--- config.mk ---
export PLATFORM = ihp-sg13g2
export DESIGN_NAME = mvu_out_collector
export DESIGN_NICKNAME = d
export VERILOG_FILES = /design/src/rtl/mvu_out_collector.sv
export SDC_FILE = /design/constraint.sdc
export NUM_CORES = 1
export LEC_CHECK = 0
export BUFFER_PORTS_ARGS = -buffer_cell sg13g2_buf_4
export CAP_MARGIN = 20
export CORE_ASPECT_RATIO = 1.25
export CORE_UTILIZATION = 45
export DETAILED_ROUTE_END_ITERATION = 10
export GPL_TIMING_DRIVEN = 0
export PLACE_DENSITY = 0.67
export SLEW_MARGIN = 20
export SYNTH_ARGS = -nofsm -noshare
export SYNTH_HDL_FRONTEND = slang
export SYNTH_SLANG_ARGS = --single-unit
--- constraint.sdc ---
create_clock -name i_clock -period 1.3 [get_ports i_clock]
set_clock_uncertainty 0.05 [all_clocks]
set_input_delay 0.26 -clock i_clock [delete_from_list [all_inputs] [get_ports i_clock]]
set_output_delay 0.26 -clock i_clock [all_outputs]
set_load 0.05 [all_outputs]
--- src/rtl/mvu_out_collector.sv ---
// Collects PE result vectors into a first-word fall-through FIFO, narrows each lane and emits AXI-Stream rows.
// Optional lane saturation is enabled by defining MVU_OUT_SAT_EN; otherwise lanes are truncated.
module mvu_out_collector #(
   parameter int PE           = 4,
   parameter int TDstI        = 16,
   parameter int TDstO        = 8,
   parameter int OP_SGN       = 1,
   parameter int DEPTH        = 4,
   parameter int STALL_MARGIN = 2,
   parameter int NF           = 8
) (
   input  logic                  i_clock,
   input  logic                  i_reset,
   input  logic [PE-1:0]         i_in_v,
   input  logic [PE*TDstI-1:0]   i_in_dat,
   output logic                  o_stall,
   output logic                  o_m_axis_tvalid,
   input  logic                  i_m_axis_tready,
   output logic [PE*TDstO-1:0]   o_m_axis_tdata,
   output logic                  o_m_axis_tlast,
   output logic                  o_err_ovf,
   output logic                  o_err_lane
);
   localparam int AW = $clog2(DEPTH);
   localparam int CW = AW + 1;
   localparam int RW = (NF > 1) ? $clog2(NF) : 1;
   localparam logic [CW-1:0] C_DEPTH  = CW'(DEPTH);
   localparam logic [CW-1:0] C_MARGIN = CW'(STALL_MARGIN);
   localparam logic [RW-1:0] C_LAST   = RW'(NF - 1);

`ifdef MVU_OUT_SAT_EN
   localparam logic [TDstI-1:0] C_SMAX = {TDstI{1'b1}} >> (TDstI - TDstO + 1);
   localparam logic [TDstI-1:0] C_SMIN = ~C_SMAX;
   localparam logic [TDstI-1:0] C_UMAX = {TDstI{1'b1}} >> (TDstI - TDstO);

   function automatic logic [TDstO-1:0] f_narrow(input logic [TDstI-1:0] v);
      logic [TDstI-1:0] c;
      c = v;
      if (OP_SGN != 0) begin
         if ($signed(v) > $signed(C_SMAX))      c = C_SMAX;
         else if ($signed(v) < $signed(C_SMIN)) c = C_SMIN;
         else                                   c = v;
      end else begin
         if (v > C_UMAX) c = C_UMAX;
         else            c = v;
      end
      return c[TDstO-1:0];
   endfunction
`else
   function automatic logic [TDstO-1:0] f_narrow(input logic [TDstI-1:0] v);
      return v[TDstO-1:0];
   endfunction

   // Upper lane bits and the signedness are irrelevant when truncating.
   logic w_unused;
   assign w_unused = ^{i_in_dat, OP_SGN != 0};
`endif

   logic [PE*TDstO-1:0] r_mem [DEPTH];
   logic [AW-1:0]       r_wptr, r_rptr;
   logic [CW-1:0]       r_count;
   logic [RW-1:0]       r_row;
   logic                r_err_ovf, r_err_lane;
   logic [PE*TDstO-1:0] w_narrow;
   logic                w_wr, w_mixed, w_pop, w_full, w_push;

   assign w_wr    = &i_in_v;
   assign w_mixed = (|i_in_v) & ~w_wr;
   assign w_full  = (r_count == C_DEPTH);
   assign w_pop   = o_m_axis_tvalid & i_m_axis_tready;
   // A pop in the same cycle frees the slot, so a full FIFO still accepts the write.
   assign w_push  = w_wr & (~w_full | w_pop);

   always_comb begin
      w_narrow = '0;
      for (int p = 0; p < PE; p++) begin
         w_narrow[p*TDstO +: TDstO] = f_narrow(i_in_dat[p*TDstI +: TDstI]);
      end
   end

   always_ff @(posedge i_clock) begin
      if (w_push) r_mem[r_wptr] <= w_narrow;
   end

   always_ff @(posedge i_clock) begin
      if (i_reset) begin
         r_wptr     <= '0;
         r_rptr     <= '0;
         r_count    <= '0;
         r_row      <= '0;
         r_err_ovf  <= 1'b0;
         r_err_lane <= 1'b0;
      end else begin
         if (w_push) r_wptr <= r_wptr + AW'(1);
         if (w_pop)  r_rptr <= r_rptr + AW'(1);
         case ({w_push, w_pop})
            2'b10:   r_count <= r_count + CW'(1);
            2'b01:   r_count <= r_count - CW'(1);
            default: r_count <= r_count;
         endcase
         if (w_pop) r_row <= (r_row == C_LAST) ? '0 : r_row + RW'(1);
         r_err_ovf  <= r_err_ovf | (w_wr & w_full & ~w_pop);
         r_err_lane <= r_err_lane | w_mixed;
      end
   end

   assign o_m_axis_tvalid = (r_count != '0);
   assign o_m_axis_tdata  = r_mem[r_rptr];
   assign o_m_axis_tlast  = o_m_axis_tvalid & (r_row == C_LAST);
   assign o_stall         = (C_DEPTH - r_count) <= C_MARGIN;
   assign o_err_ovf       = r_err_ovf;
   assign o_err_lane      = r_err_lane;
endmodule

--- ihp-sg13g2_excerpts/config.mk ---
# Excerpt of ihp-sg13g2/config.mk
# A value set with ?= is a default, which the design's own settings replace.
export DONT_USE_CELLS += \
sg13g2_lgcp_1 \
sg13g2_sighold \
sg13g2_slgcp_1 \
sg13g2_dfrbp_2
export IO_PLACER_V ?= Metal2
export IO_PLACER_H ?= Metal3
export CORE_MARGIN ?= 17.5
export PLACE_DENSITY ?= 0.65
export MIN_ROUTING_LAYER    ?= Metal2
export MAX_ROUTING_LAYER    ?= Metal5
--- ihp-sg13g2_excerpts/tech.lef ---
# Excerpt of ihp-sg13g2/lef/sg13g2_tech.lef
LAYER Metal2
  TYPE ROUTING ;
  DIRECTION VERTICAL ;
  PITCH 0.48 ;
  WIDTH 0.20 ;
END Metal2
LAYER Metal3
  TYPE ROUTING ;
  DIRECTION HORIZONTAL ;
  PITCH 0.42 ;
  WIDTH 0.20 ;
END Metal3
LAYER Metal4
  TYPE ROUTING ;
  DIRECTION VERTICAL ;
  PITCH 0.48 ;
  WIDTH 0.20 ;
END Metal4
LAYER Metal5
  TYPE ROUTING ;
  DIRECTION HORIZONTAL ;
  PITCH 0.42 ;
  WIDTH 0.20 ;
END Metal5
# Excerpt of ihp-sg13g2/lef/sg13g2_stdcell.lef
SITE CoreSite
  CLASS CORE ;
  SIZE 0.48 BY 3.78 ;
END CoreSite
--- ihp-sg13g2_excerpts/setRC.tcl ---
# Excerpt of ihp-sg13g2/setRC.tcl
# Resistance in kohm and capacitance in pF, per um of wire. Final timing uses extracted values instead.
set_layer_rc -layer Metal2 -resistance 2.53519E-03 -capacitance 1.69121E-04
set_layer_rc -layer Metal3 -resistance 1.54329E-03 -capacitance 1.82832E-04
set_layer_rc -layer Metal4 -resistance 6.31424E-04 -capacitance 1.66454E-04
set_layer_rc -layer Metal5 -resistance 6.84051E-04 -capacitance 8.57431E-05
set_wire_rc -signal -resistance 2.07259E-03 -capacitance 1.73072E-04
set_wire_rc -clock -resistance 2.48603E-03 -capacitance 1.44812E-04
--- ihp-sg13g2_excerpts/cells.lib ---
/* An excerpt, not the whole library; the values are those that the flow read. Cells: for some kinds
   of gate, the type with the most instances after synthesis (run 1). Some cells of the worst setup
   path after synthesis (run 1) are included. Some of that path's arcs have their delay table, with
   only the index points near the path's slews and loads. Of an arc's conditions, only those that
   set its delay on the path are kept. Other cells, attributes and tables are omitted. */
/* ihp-sg13g2/lib/sg13g2_stdcell_typ_1p20V_25C.lib */
library (sg13g2_stdcell_typ_1p20V_25C) {
  delay_model : table_lookup;
  capacitive_load_unit (1,pf);
  leakage_power_unit : "1pW";
  time_unit : "1ns";
  voltage_unit : "1V";
  nom_temperature : 25;
  nom_voltage : 1.2;
  operating_conditions (sg13g2_stdcell_typ_1p20V_25C) {
    process : 1;
    temperature : 25;
    voltage : 1.2;
  }
  lu_table_template (TIMING_DELAY_7x7ds1) {
    variable_1 : input_net_transition;
    variable_2 : total_output_net_capacitance;
  }
  cell (sg13g2_buf_1) {
    area : 7.2576;
    pin (X) {
      direction : "output";
      function : "A";
      max_capacitance : 0.3;
      timing () {
        related_pin : "A";
        timing_sense : positive_unate;
        timing_type : combinational;
        cell_rise (TIMING_DELAY_7x7ds1) {
          index_1 ("0.0186, 0.0966");
          index_2 ("0.0234, 0.039");
          values ( \
            "0.115315, 0.158891", \
            "0.149228, 0.192875" \
          );
        }
      }
    }
    pin (A) {
      direction : "input";
      capacitance : 0.00226339;
    }
  }
  cell (sg13g2_buf_16) {
    area : 45.36;
    cell_leakage_power : 1385.39;
    pin (X) {
      direction : "output";
      function : "A";
      max_capacitance : 4.8;
    }
    pin (A) {
      direction : "input";
      capacitance : 0.0170499;
    }
  }
  cell (sg13g2_buf_2) {
    area : 9.072;
    pin (X) {
      direction : "output";
      function : "A";
      max_capacitance : 0.6;
      timing () {
        related_pin : "A";
        timing_sense : positive_unate;
        timing_type : combinational;
        cell_rise (TIMING_DELAY_7x7ds1) {
          index_1 ("0.0186, 0.0966, 0.174");
          index_2 ("0.078, 0.1296");
          values ( \
            "0.169967, 0.241918", \
            "0.20844, 0.280341", \
            "0.234213, 0.306203" \
          );
        }
      }
    }
    pin (A) {
      direction : "input";
      capacitance : 0.00261926;
    }
  }
  cell (sg13g2_dfrbpq_1) {
    area : 48.9888;
    cell_leakage_power : 510.516;
    pin (Q) {
      direction : "output";
      function : "IQ";
      max_capacitance : 0.3;
      timing () {
        related_pin : "CLK";
        timing_sense : non_unate;
        timing_type : rising_edge;
        cell_rise (TIMING_DELAY_7x7ds1) {
          index_1 ("0.0186, 0.0966");
          index_2 ("0.001, 0.0234");
          values ( \
            "0.156312, 0.221556", \
            "0.193883, 0.259702" \
          );
        }
      }
    }
    pin (CLK) {
      direction : "input";
      capacitance : 0.00276968;
    }
    pin (D) {
      direction : "input";
      capacitance : 0.00141962;
    }
    pin (RESET_B) {
      direction : "input";
      capacitance : 0.00508666;
    }
    ff (IQ,IQN) {
      clear : "RESET_B'";
      clocked_on : "CLK";
      next_state : "D";
    }
  }
  cell (sg13g2_mux2_1) {
    area : 18.144;
    cell_leakage_power : 246.339;
    pin (X) {
      direction : "output";
      function : "(!S*A0)+(S*A1)";
      max_capacitance : 0.3;
    }
    pin (A0) {
      direction : "input";
      capacitance : 0.00278055;
    }
    pin (A1) {
      direction : "input";
      capacitance : 0.00288461;
    }
    pin (S) {
      direction : "input";
      capacitance : 0.00505031;
    }
  }
  cell (sg13g2_mux4_1) {
    area : 38.1024;
    pin (X) {
      direction : "output";
      function : "(A0*(!S0*!S1))+(A1*(S0*!S1))+(A2*(!S0*S1))+(A3*(S0*S1))";
      max_capacitance : 0.3;
      timing () {
        related_pin : "S0";
        timing_sense : negative_unate;
        timing_type : combinational;
        when : "(A2 * !A3 * S1)";
        cell_fall (TIMING_DELAY_7x7ds1) {
          index_1 ("0.174, 0.3294");
          index_2 ("0.0234, 0.039, 0.0648");
          values ( \
            "0.3404, 0.380296, 0.440952", \
            "0.377372, 0.417106, 0.477745" \
          );
        }
      }
    }
    pin (A0) {
      direction : "input";
      capacitance : 0.0027824;
    }
    pin (A1) {
      direction : "input";
      capacitance : 0.00275974;
    }
    pin (A2) {
      direction : "input";
      capacitance : 0.00278105;
    }
    pin (A3) {
      direction : "input";
      capacitance : 0.00284281;
    }
    pin (S0) {
      direction : "input";
      capacitance : 0.00824878;
    }
    pin (S1) {
      direction : "input";
      capacitance : 0.00501805;
    }
  }
  cell (sg13g2_nand3_1) {
    area : 9.072;
    cell_leakage_power : 87.1848;
    pin (Y) {
      direction : "output";
      function : "!(A*B*C)";
      max_capacitance : 0.3;
    }
    pin (A) {
      direction : "input";
      capacitance : 0.00287977;
    }
    pin (B) {
      direction : "input";
      capacitance : 0.00300949;
    }
    pin (C) {
      direction : "input";
      capacitance : 0.00297917;
    }
  }
  cell (sg13g2_nor2_1) {
    area : 7.2576;
    cell_leakage_power : 82.9235;
    pin (Y) {
      direction : "output";
      function : "!(A+B)";
      max_capacitance : 0.3;
    }
    pin (A) {
      direction : "input";
      capacitance : 0.00304068;
    }
    pin (B) {
      direction : "input";
      capacitance : 0.00291906;
    }
  }
}
== Yosys cells after proc, flatten, opt, wreduce, memory -nomap -nowiden ==
Memory sizes are Yosys's and may differ from the RTL's. A register that Yosys moved wholly into a read port is not among the register bits.
Cells that the tools add are included.
Widths: inputs -> output; s select.

* Word-level logic and storage cells: 40
* Memories: 1
* Bits in registers: 12
* Input bits: 71
* Output and inout port bits: 37
* ROM bits: 0
* RAM bits: 128
* Latch bits: 0

* Order comparisons: 1
* Bitwise gates (word level): 12
* Multiplexer cells: 6
* Equality and inequality tests: 4
* Div/mod/pow operators: 0
* Multiply operators: 0
* Add/sub/neg operators: 6
* Shift-type cells: 0
* Reduce and logical (&&, ||, !) cells: 4

{| class="wikitable"
|+ Memories
! name !! words !! width !! read ports !! clocked after Yosys merged registers in !! wr ports !! line !! text
|-
| r_mem || 4 || 32 || 1 || 1 || 1 || 59 || <nowiki>logic [PE*TDstO-1:0] r_mem [DEPTH];</nowiki>
|}

{| class="wikitable"
|+ Operators by type and width
! cell !! count
|-
| $add 3x1->3 const B || 2
|-
| $and 1x1->1 || 6
|-
| $eq 3x3->1 const B || 2
|-
| $pmux 3 s2 || 1
|-
| $add 2x1->2 const B || 2
|-
| $mux 2 || 2
|-
| $reduce_and 4->1 || 1
|-
| $reduce_or 4->1 || 1
|-
| $le 3x2->1 const B || 1
|-
| $mux 3 || 1
|-
| $not 1->1 || 3
|-
| $or 1x1->1 || 3
|-
| $reduce_bool 3->1 || 1
|-
| $sub 3x1->3 const B || 1
|-
| $sub 3x3->3 const A || 1
|-
| $eq 2x1->1 const B || 1
|-
| $eq 2x2->1 const B || 1
|-
| $mux 1 || 2
|-
| $reduce_bool 2->1 || 1
|}

== Logic depth before layout (Yosys ltp) ==
Gate-level depths: netlist (run 1).

* Depth in word-level cells: 6
* Depth in mapped cells: 7

== Least setup slack after synthesis (run 1) ==
No wires, ideal clock.

* Path kind: reg2out
* Start: register (tool-made name)
* End: output port o_m_axis_tdata[0]
* Arrival: 0.939 ns
* Cell stages (with the launch flop): 4
* Required time: 0.990 ns
* Path slack: 0.051 ns
* Cell sequence: dfrbpq_1 -> buf_1 -> buf_2 -> mux4_1

{| class="wikitable"
|+ RTL lines
! item !! line !! text
|-
| to (decl) || 19 || <nowiki>output logic [PE*TDstO-1:0] o_m_axis_tdata,</nowiki>
|}

== Cells and area after synthesis (run 1), for the excerpt's cell types ==
{| class="wikitable"
|+ Instances and area
! cell type !! count !! area of all instances (µm²)
|-
| dfrbpq_1 || 142 || 6,956.4
|-
| mux2_1 || 129 || 2,340.6
|-
| mux4_1 || 32 || 1,219.3
|-
| buf_16 || 9 || 408.2
|-
| nand3_1 || 9 || 81.6
|-
| buf_1 || 9 || 65.3
|-
| nor2_1 || 9 || 65.3
|-
| buf_2 || 4 || 36.3
|-
| types not in the excerpt (18) || 50 || 618.7
|-
| total || 393 || 11,791.8
|}

== Worst setup path after synthesis (run 1), arc by arc ==
No wires, ideal clock.

* Path kind: reg2out
* Clock arrival at the launching flip-flop: 0.0000 ns

{| class="wikitable"
|+ Arcs
! cell type !! pins !! edges !! input transition (ns) !! fanout !! output load (pF) !! cell delay (ns)
|-
| dfrbpq_1 || CLK -> Q || rise -> rise || 0.0000 || 1 || 0.0023 || 0.1511
|-
| buf_1 || A -> X || rise -> rise || 0.0221 || 5 || 0.0276 || 0.1287
|-
| buf_2 || A -> X || rise -> rise || 0.1208 || 10 || 0.0983 || 0.2448
|-
| mux4_1 || S0 -> X || rise -> fall || 0.2084 || 1 || 0.0500 || 0.4143
|}

* Arrival: 0.9389 ns
* Required time: 0.9900 ns
* Path slack: 0.0511 ns

==> flow_summary.ini, run 1 <==
[power_and_ir_drop]
power_uw = 13200
power.share.sequential = 0.493
peakVddDrop_mv = 9.82
comb_power_share = 0.108
power_density_nw_per_um2 = 797
net-switching-power_uw = 2380
power_switching_share = 0.181
p_leak_uw = 0.734
clock_power_share = 0.399
internal_power_uw = 10800

[timing]
final.min_clock_period_ns = 1.47
setup_ws_ns = -0.170
worstMarginPinSlew_ns = 0.173
drv_fanout = 1
fmax_mhz = 680
setup-violations-final = 34
hold_violations = 0
timing.hold.ws_ns = 0.0467
slew_headroom = 0.931
drv_slew = 0
fin_crit_sh = 1.13
rsz0062_at_grt = true

[synthesis]
syn-cell-area_sq_um = 11800
synth.distinct_cells = 26
yosys-top-cells-area = dfrbpq_1 (59%), mux2_1 (20%), mux4_1 (10%)
yosysMostFrequentCell = dfrbpq_1
ys_seq_elements = 142
netlist_top_cells_count = dfrbpq_1 (142), mux2_1 (129), mux4_1 (32)
yosysSeqAreaShare = 0.590
syn-instance-count = 393
ys.flop_type = dfrbpq_1
syn_area_per_cell_sq_um = 30.0
yosysTopAreaCell = dfrbpq_1
yosys_warnings = 1
synth_top_area_share = 0.590

[place]
io_buffers = 75
gp_congestion = 0.518
post-dp-hpwl_um = 15300
placed_cells = 630

[route]
drt_pass1_iterations = 4
final_antenna_net_count = 0
wirelength_metal2_um = 12000
routed_wirelength_um = 20700
vias_per_cell = 5.52
drtIter0Drc = 107
wl_metal4_um = 80
vias = 3889
dr.max_layer_used = Metal5
drc = 0
wire_per_inst_um = 29.4
wl_metal3_um = 8630

[floorplanning]
die_h_um = 216
start_util = 0.459
n_tap_cell = 0
dieArea_sq_um = 38800
num_rows = 47
die-width_um = 180
coreArea_sq_um = 25700
ios = 108

[hold_path]
worstHoldPathType = input pin to register
whs_path_depth = 2
min_to = r_mem[2][21]
min-delay-start = i_in_dat[37]

[clock_network]
clkSinkCount = 142
clkLatencyLatePin_ns = 0.36
clock-root-buffer = buf_8
clk_pin_slew_ns = 0.03
cts_buffer_depth = 3
ctsHtreeMaxLevel = 5
cts_tree = done
cts_buffers = 49

[status]
status = finished with violations
violations = fanout limit, setup timing

[flow_run]
max_cap_viol_count = 0

[setup_path]
r2r_start = r_count[2]
cp_data_required_time_ns = 0.99
setup.worst_path.end_class = output pin
ff2ff_path_depth = 8
worst_setup_path_start_kind = register
rr_endpoint = r_mem[3][10]
timing.reg2reg.setup_slack_ns = 0.06
critPathKind = register to output pin
critPathArrivalTime_ns = 1.16
cp_max_fo = 8

[layout]
nets = 764
drive_above_1_share = 0.254
final_cells = 705
utilization = 0.643
antenna_cells = 0
area_growth_pct = 40.0

[global_routing]
antenna_found_initial = 0
grt_pass1_vias = 4461
globalRouteOverflowTotal = 0
grt_pass1_wl_um = 32100
grt.total_usage = 0.0745
grt_max_degree = 17
[worst max-delay path by stage]
stage	startpoint	endpoint
detailed placement	i_in_v[1]	r_mem[3][25]
floorplan	register	o_m_axis_tdata[0]
finish	register	o_m_axis_tdata[19]
global route	register	o_m_axis_tdata[19]
global placement	register	o_m_axis_tdata[14]
CTS	register	o_m_axis_tdata[14]
[what timing repair did]
item	in CTS	in global routing
pin swaps	7	6
resized for setup	89	17
endpoints found under the hold margin	3	0
cloned	0	0
hold buffers	1	0
setup endpoints to repair	155	108
setup buffers	11	6
[power groups by stage]
stage / Sequential, uW / Combinational [uW] / Clock, uW
detailed placement: 6540 / 1340 / 0
floorplan: 6490 / 879 / 0
finish: 6490 / 1410 / 5250
global route: 6520 / 1500 / 5530
global placement: 6520 / 1320 / 0
CTS: 6490 / 1390 / 5310
[per-layer routing]
metal	GRT usage	vias to the layer above
Metal3	0.115	36
Metal4	0	2
Metal5	0	-
Metal1	-	2091
Metal2	0.191	1760
[area by class of cell]
class,count,area (sq um)
timing repair buffer,114,2060
fill,1152,9160
buffer,26,733
clock buffer,49,1500
tie,142,1030
sequential,142,6960
inverter,4,21.8
clock inverter,14,76.2
multi-input combinational,214,4120
[registers in the layout (all words and copies together) (netlist names), named ones only]
name        flops
r_mem         128
r_row           3
r_count         3
r_rptr          2
o_err_ovf       1
r_wptr          2
o_err_lane      1
[placed cells by master (no fill, tap or decap), drive strengths merged, types with 3 or more instances in the layout]
cell type  instances
tiehi            142
and4               3
nor2               9
xor2               5
a21oi              7
buf              188
inv               18
mux2             129
mux4              32
nand4              5
nand3              9
dfrbpq           142
[logic make-up after synthesis]
kind of cell    Yosys count  synth area share
compound gates            9           0.00800
xor+xnor                  7           0.00862
buf+inv                  36            0.0605
flops                   142             0.590
mux                     161             0.302
other cells               1          0.000615
simple gates             37            0.0305
[per-stage QoR]
stage,setup TNS (ns),cell area [sq um],setup slack (ns)
6_report,-4.43,16500,-0.170
5_1_grt,-6.94,16500,-0.246
4_1_cts,-5.37,16300,-0.197
3_5_place_dp,-46.58,14100,-0.443
3_3_place_gp,-10.71,13900,-0.120
2_1_floorplan,0,12800,0.0511
[worst max-delay path, cell delays in order, from the launching register on]
cell and delay, ns:
dfrbpq_2 0.23, buf_8 0.11, buf_16 0.09, mux4_1 0.26, buf_8 0.11
Note: power is estimated with default switching activity, not from simulation.
==> run 2: changes to the inputs <==
--- a/config.mk
+++ b/config.mk
@@ -7,11 +7,13 @@
 export LEC_CHECK = 0
 export BUFFER_PORTS_ARGS = -buffer_cell sg13g2_buf_4
 export CAP_MARGIN = 20
+export CELL_PAD_IN_SITES_DETAIL_PLACEMENT = 1
+export CELL_PAD_IN_SITES_GLOBAL_PLACEMENT = 2
 export CORE_ASPECT_RATIO = 1.25
-export CORE_UTILIZATION = 45
+export CORE_UTILIZATION = 43
 export DETAILED_ROUTE_END_ITERATION = 10
 export GPL_TIMING_DRIVEN = 0
-export PLACE_DENSITY = 0.67
+export PLACE_DENSITY_LB_ADDON = 0.1
 export SLEW_MARGIN = 20
 export SYNTH_ARGS = -nofsm -noshare
 export SYNTH_HDL_FRONTEND = slang
==> flow_summary.ini, run 2 (synthesis gave the netlist of run 1 again) <==
[layout]
drive_above_1_share = 0.252
antenna_cells = 0
layout_commonest_cell = tiehi
final_cells = 707
max_flop_register = r_mem
largest_reg_flops = 128
nets = 766
fill_cells = 1478
area_growth_pct = 39.1
reg_top3 = r_mem: 128 flops, r_count: 3 flops, r_row: 3 flops
utilization = 0.612
final_cell_mix = tiehi (142), dfrbpq_1 (137), mux2_1 (129)

[setup_path]
cp_max_fo = 8
worst_path_dominant_cell_family = buffers and inverters
critPathArrivalTime_ns = 1.18
slowest_stage = mux4_1
cp_num_buf_inv = 3
worst_setup_path_start_kind = register
critPathKind = register to output pin
cp_data_required_time_ns = 0.99
setup.worst_path.end_class = output pin
cp_common_cell = buf_8
timing.reg2reg.setup_slack_ns = 0.08
path_cells = buf_8, buf_16, mux4_1, buf_8
max_stage_delay_ns = 0.27

[timing]
hold_violations = 0
fmax_mhz = 671
rsz0062_at_grt = true
tns_ns = -4.72
drv_slew = 0
fin_crit_sh = 1.15
setup-violations-final = 32
slew_headroom = 0.931
setup_ws_ns = -0.190
drv_fanout = 1
worstMarginPinSlew_ns = 0.173
final.min_clock_period_ns = 1.49
timing.hold.ws_ns = 0.0466

[global_routing]
antenna_found_initial = 0
grt_pass1_vias = 4547
globalRouteOverflowTotal = 0
grt_max_degree = 17
grt.total_usage = 0.0777
grt_pass1_wl_um = 34700

[place]
io_buffers = 75
gp_congestion = 0.506
placed_cells = 630
post-dp-hpwl_um = 16300

[route]
drc = 0
drt_pass1_iterations = 4
wire_per_inst_um = 31.8
vias = 3914
routed_wirelength_um = 22500
final_antenna_net_count = 0
drtIter0Drc = 129
vias_per_cell = 5.54

[floorplanning]
ios = 108
die-width_um = 183
coreArea_sq_um = 26800
start_util = 0.440
die_h_um = 220
num_rows = 48
n_tap_cell = 0
dieArea_sq_um = 40300

[clock_network]
cts_buffers = 49
cts_tree = done
clock-root-buffer = buf_8
cts_buffer_depth = 3
clk_pin_slew_ns = 0.02
clkLatencyLatePin_ns = 0.37
ctsHtreeMaxLevel = 5
clkSinkCount = 142

[status]
status = finished with violations
violations = fanout limit, setup timing

[hold_path]
worstHoldPathType = input pin to register

[power_and_ir_drop]
power_density_nw_per_um2 = 805
peakVddDrop_mv = 8.77
power_uw = 13200
p_leak_uw = 0.744

[flow_run]
max_cap_viol_count = 0
## run 2: cell types whose count changed in the layout (fill, tap and decap cells not counted), sizes merged
| cell | delta |
|---|---|
| buf | +2 |
## run 2: power breakdown
group	total [uW]	internal, uW	switching [uW]
clock	5290	3680	1610
combinational	1440	729	706
sequential	6490	6370	121
## run 2: layout make-up
cell class,instances,area [sq um],share of cell area
inverters,4,21.8,0.00133
tie cells,142,1030,0.0628
clock inverters,14,76.2,0.00464
plain buffers,23,577,0.0352
clock buffers,49,1500,0.0917
multi-input cells,214,4120,0.251
repair buffers,119,2110,0.129
flip-flops and latches,142,6970,0.425
## run 2: final timing paths
check,startpoint,endpoint,cells after the start
worst max-delay path,register,o_m_axis_tdata[0],4
worst min register to register,o_err_ovf,o_err_ovf,2
worst max register to register,r_count[2],r_mem[2][1],7
worst min-delay path,i_in_dat[50],r_mem[0][26],2
## run 2: stage by stage
step,setup WS [ns],instance area (sq um)
finish,-0.190,16400
global route,-0.265,16400
CTS,-0.227,16500
detailed placement,-0.439,14100
global placement,-0.125,13900
floorplan,0.0511,12800
## run 2: what timing repair did
action / 4_1_cts / 5_1_grt
setup buffers: 19 / 5
endpoints found under the hold margin: 3 / 0
hold buffers: 1 / 0
endpoints found under the setup margin: 156 / 92
pin swaps: 8 / 4
resized for setup: 96 / 9
gates cloned: 0 / 0
## run 2: routing by layer
metal | GRT usage | wire length (um)
Metal2 | 0.205 | 13300
Metal3 | 0.115 | 9200
Metal4 | 0 | 20
Metal5 | 0 | 0
==> run 3: changes to the inputs <==
--- a/config.mk
+++ b/config.mk
@@ -10,7 +10,8 @@
 export CELL_PAD_IN_SITES_DETAIL_PLACEMENT = 1
 export CELL_PAD_IN_SITES_GLOBAL_PLACEMENT = 2
 export CORE_ASPECT_RATIO = 1.25
-export CORE_UTILIZATION = 43
+export CORE_MARGIN = 24
+export CORE_UTILIZATION = 35
 export DETAILED_ROUTE_END_ITERATION = 10
 export GPL_TIMING_DRIVEN = 0
 export PLACE_DENSITY_LB_ADDON = 0.1
==> flow_summary.ini, run 3 (synthesis gave the netlist of run 1 again) <==
[status]
status = finished with violations
violations = fanout limit, setup timing

[floorplanning]
die-width_um = 212
dieArea_sq_um = 53700
n_tap_cell = 0
coreArea_sq_um = 32900
start_util = 0.359
ios = 108
die_h_um = 253
num_rows = 53

[clock_network]
cts_buffer_depth = 3
clk_pin_slew_ns = 0.03
cts_tree = done
clkSinkCount = 142
clock-root-buffer = buf_8
clkLatencyLatePin_ns = 0.37
cts_buffers = 49
ctsHtreeMaxLevel = 5

[route]
drtIter0Drc = 97
routed_wirelength_um = 22600
final_antenna_net_count = 0
wire_per_inst_um = 31.9
vias = 3812
drt_pass1_iterations = 4
drc = 0
vias_per_cell = 5.38

[hold_path]
worstHoldPathType = input pin to register

[place]
io_buffers = 75
gp_congestion = 0.503
place_area_sq_um = 14100
dpl_worst_slack_ns = -0.477
post-dp-hpwl_um = 16600

[setup_path]
worst_setup_path_start_kind = register
critPathKind = register to output pin
critPathArrivalTime_ns = 1.19
cp_data_required_time_ns = 0.99
setup.worst_path.end_class = output pin
cp_max_fo = 8

[timing]
fmax_mhz = 668
rsz0062_at_grt = true
setup_ws_ns = -0.197
drv_slew = 0
slew_headroom = 0.929
fin_crit_sh = 1.15
final.min_clock_period_ns = 1.50
worstMarginPinSlew_ns = 0.178
drv_fanout = 1
setup-violations-final = 33
hold_violations = 0

[layout]
finalInstanceArea_sq_um = 16500
final_cell_mix = tiehi (142), dfrbpq_1 (138), mux2_1 (129)
reg_top3 = r_mem: 128 flops, r_count: 3 flops, r_row: 3 flops
nets = 767
fill_cells = 1921
layout_commonest_cell = tiehi
area_growth_pct = 39.8
max_flop_register = r_mem
drive_above_1_share = 0.256
antenna_cells = 0
largest_reg_flops = 128

[global_routing]
globalRouteOverflowTotal = 0
grt.total_usage = 0.0573
antenna_found_initial = 0
grt_pass1_wl_um = 33800
grt_max_degree = 17
grt_pass1_vias = 4462

[flow_run]
max_cap_viol_count = 0

[power_and_ir_drop]
comb_power_share = 0.107
power_density_nw_per_um2 = 799
power_switching_share = 0.183
peakVddDrop_mv = 20.6
clock_power_share = 0.400
net-switching-power_uw = 2400
p_leak_uw = 1.13
power.share.sequential = 0.493
internal_power_uw = 10800
## run 3: cell types whose count changed in the layout (fill, tap and decap cells not counted), sizes merged
cell,before,now
buf,190,191
## run 3: per-layer routing
| metal | up-vias | track usage | wire length, um |
|---|---|---|---|
| Metal1 | 2086 | - | - |
| Metal2 | 1720 | 0.139 | 12400 |
| Metal3 | 6 | 0.0942 | 10200 |
| Metal4 | 0 | 0 | 23 |
| Metal5 | - | 0 | 0 |
## run 3: area by class of cell
type                    count  area (sq um)  share of cell area
tie cells                 142          1030              0.0625
plain buffers              27           757              0.0459
clock buffers              49          1500              0.0913
repair buffers            116          2000               0.122
multi-input cells         214          4120               0.250
flip-flops and latches    142          6960               0.423
clock inverters            14          76.2             0.00462
inverters                   4          21.8             0.00132
## run 3: power groups by stage
stage / registers [uW] / logic, uW / clock network [uW]
global route: 6510 / 1490 / 5570
finish: 6490 / 1410 / 5260
CTS: 6490 / 1430 / 5350
global placement: 6520 / 1340 / 0
detailed placement: 6540 / 1360 / 0
floorplan: 6490 / 879 / 0
## run 3: per-stage QoR
step                power [uW]  hold slack (ns)  instances  setup TNS, ns  utilization
floorplan                 7370            0.249        534              0            -
global placement          7860            0.235        609         -10.68        0.423
detailed placement        7900            0.234        630         -48.97        0.427
CTS                      13300           0.0146        701          -5.57        0.497
global route             13600          0.00668        708          -7.38        0.501
finish                   13200           0.0431        708          -4.48        0.501
## run 3: worst max-delay path, stage by stage, from the launching register on
cell and delay, ns:
dfrbpq_2 0.23, buf_8 0.10, buf_16 0.08, mux4_1 0.28, buf_8 0.12
## run 3: worst paths after layout
path              slack (ns)                  to  depth (start not counted)   startpoint
setup / recovery       -0.20  o_m_axis_tdata[19]                          4     register
hold / removal          0.04         r_mem[3][3]                          2  i_in_dat[3]
setup reg to reg        0.05        r_mem[1][30]                          9   r_count[2]
hold reg to reg         0.24          o_err_lane                          2   o_err_lane
## run 3: repair_timing
item                                   CTS  global route
endpoints found under the hold margin    3             0
setup endpoints to repair              155            99
pin swaps                                5             4
hold buffers                             1             0
cloned                                   0             0
gates resized for setup                 94             8
setup buffers                           12             8
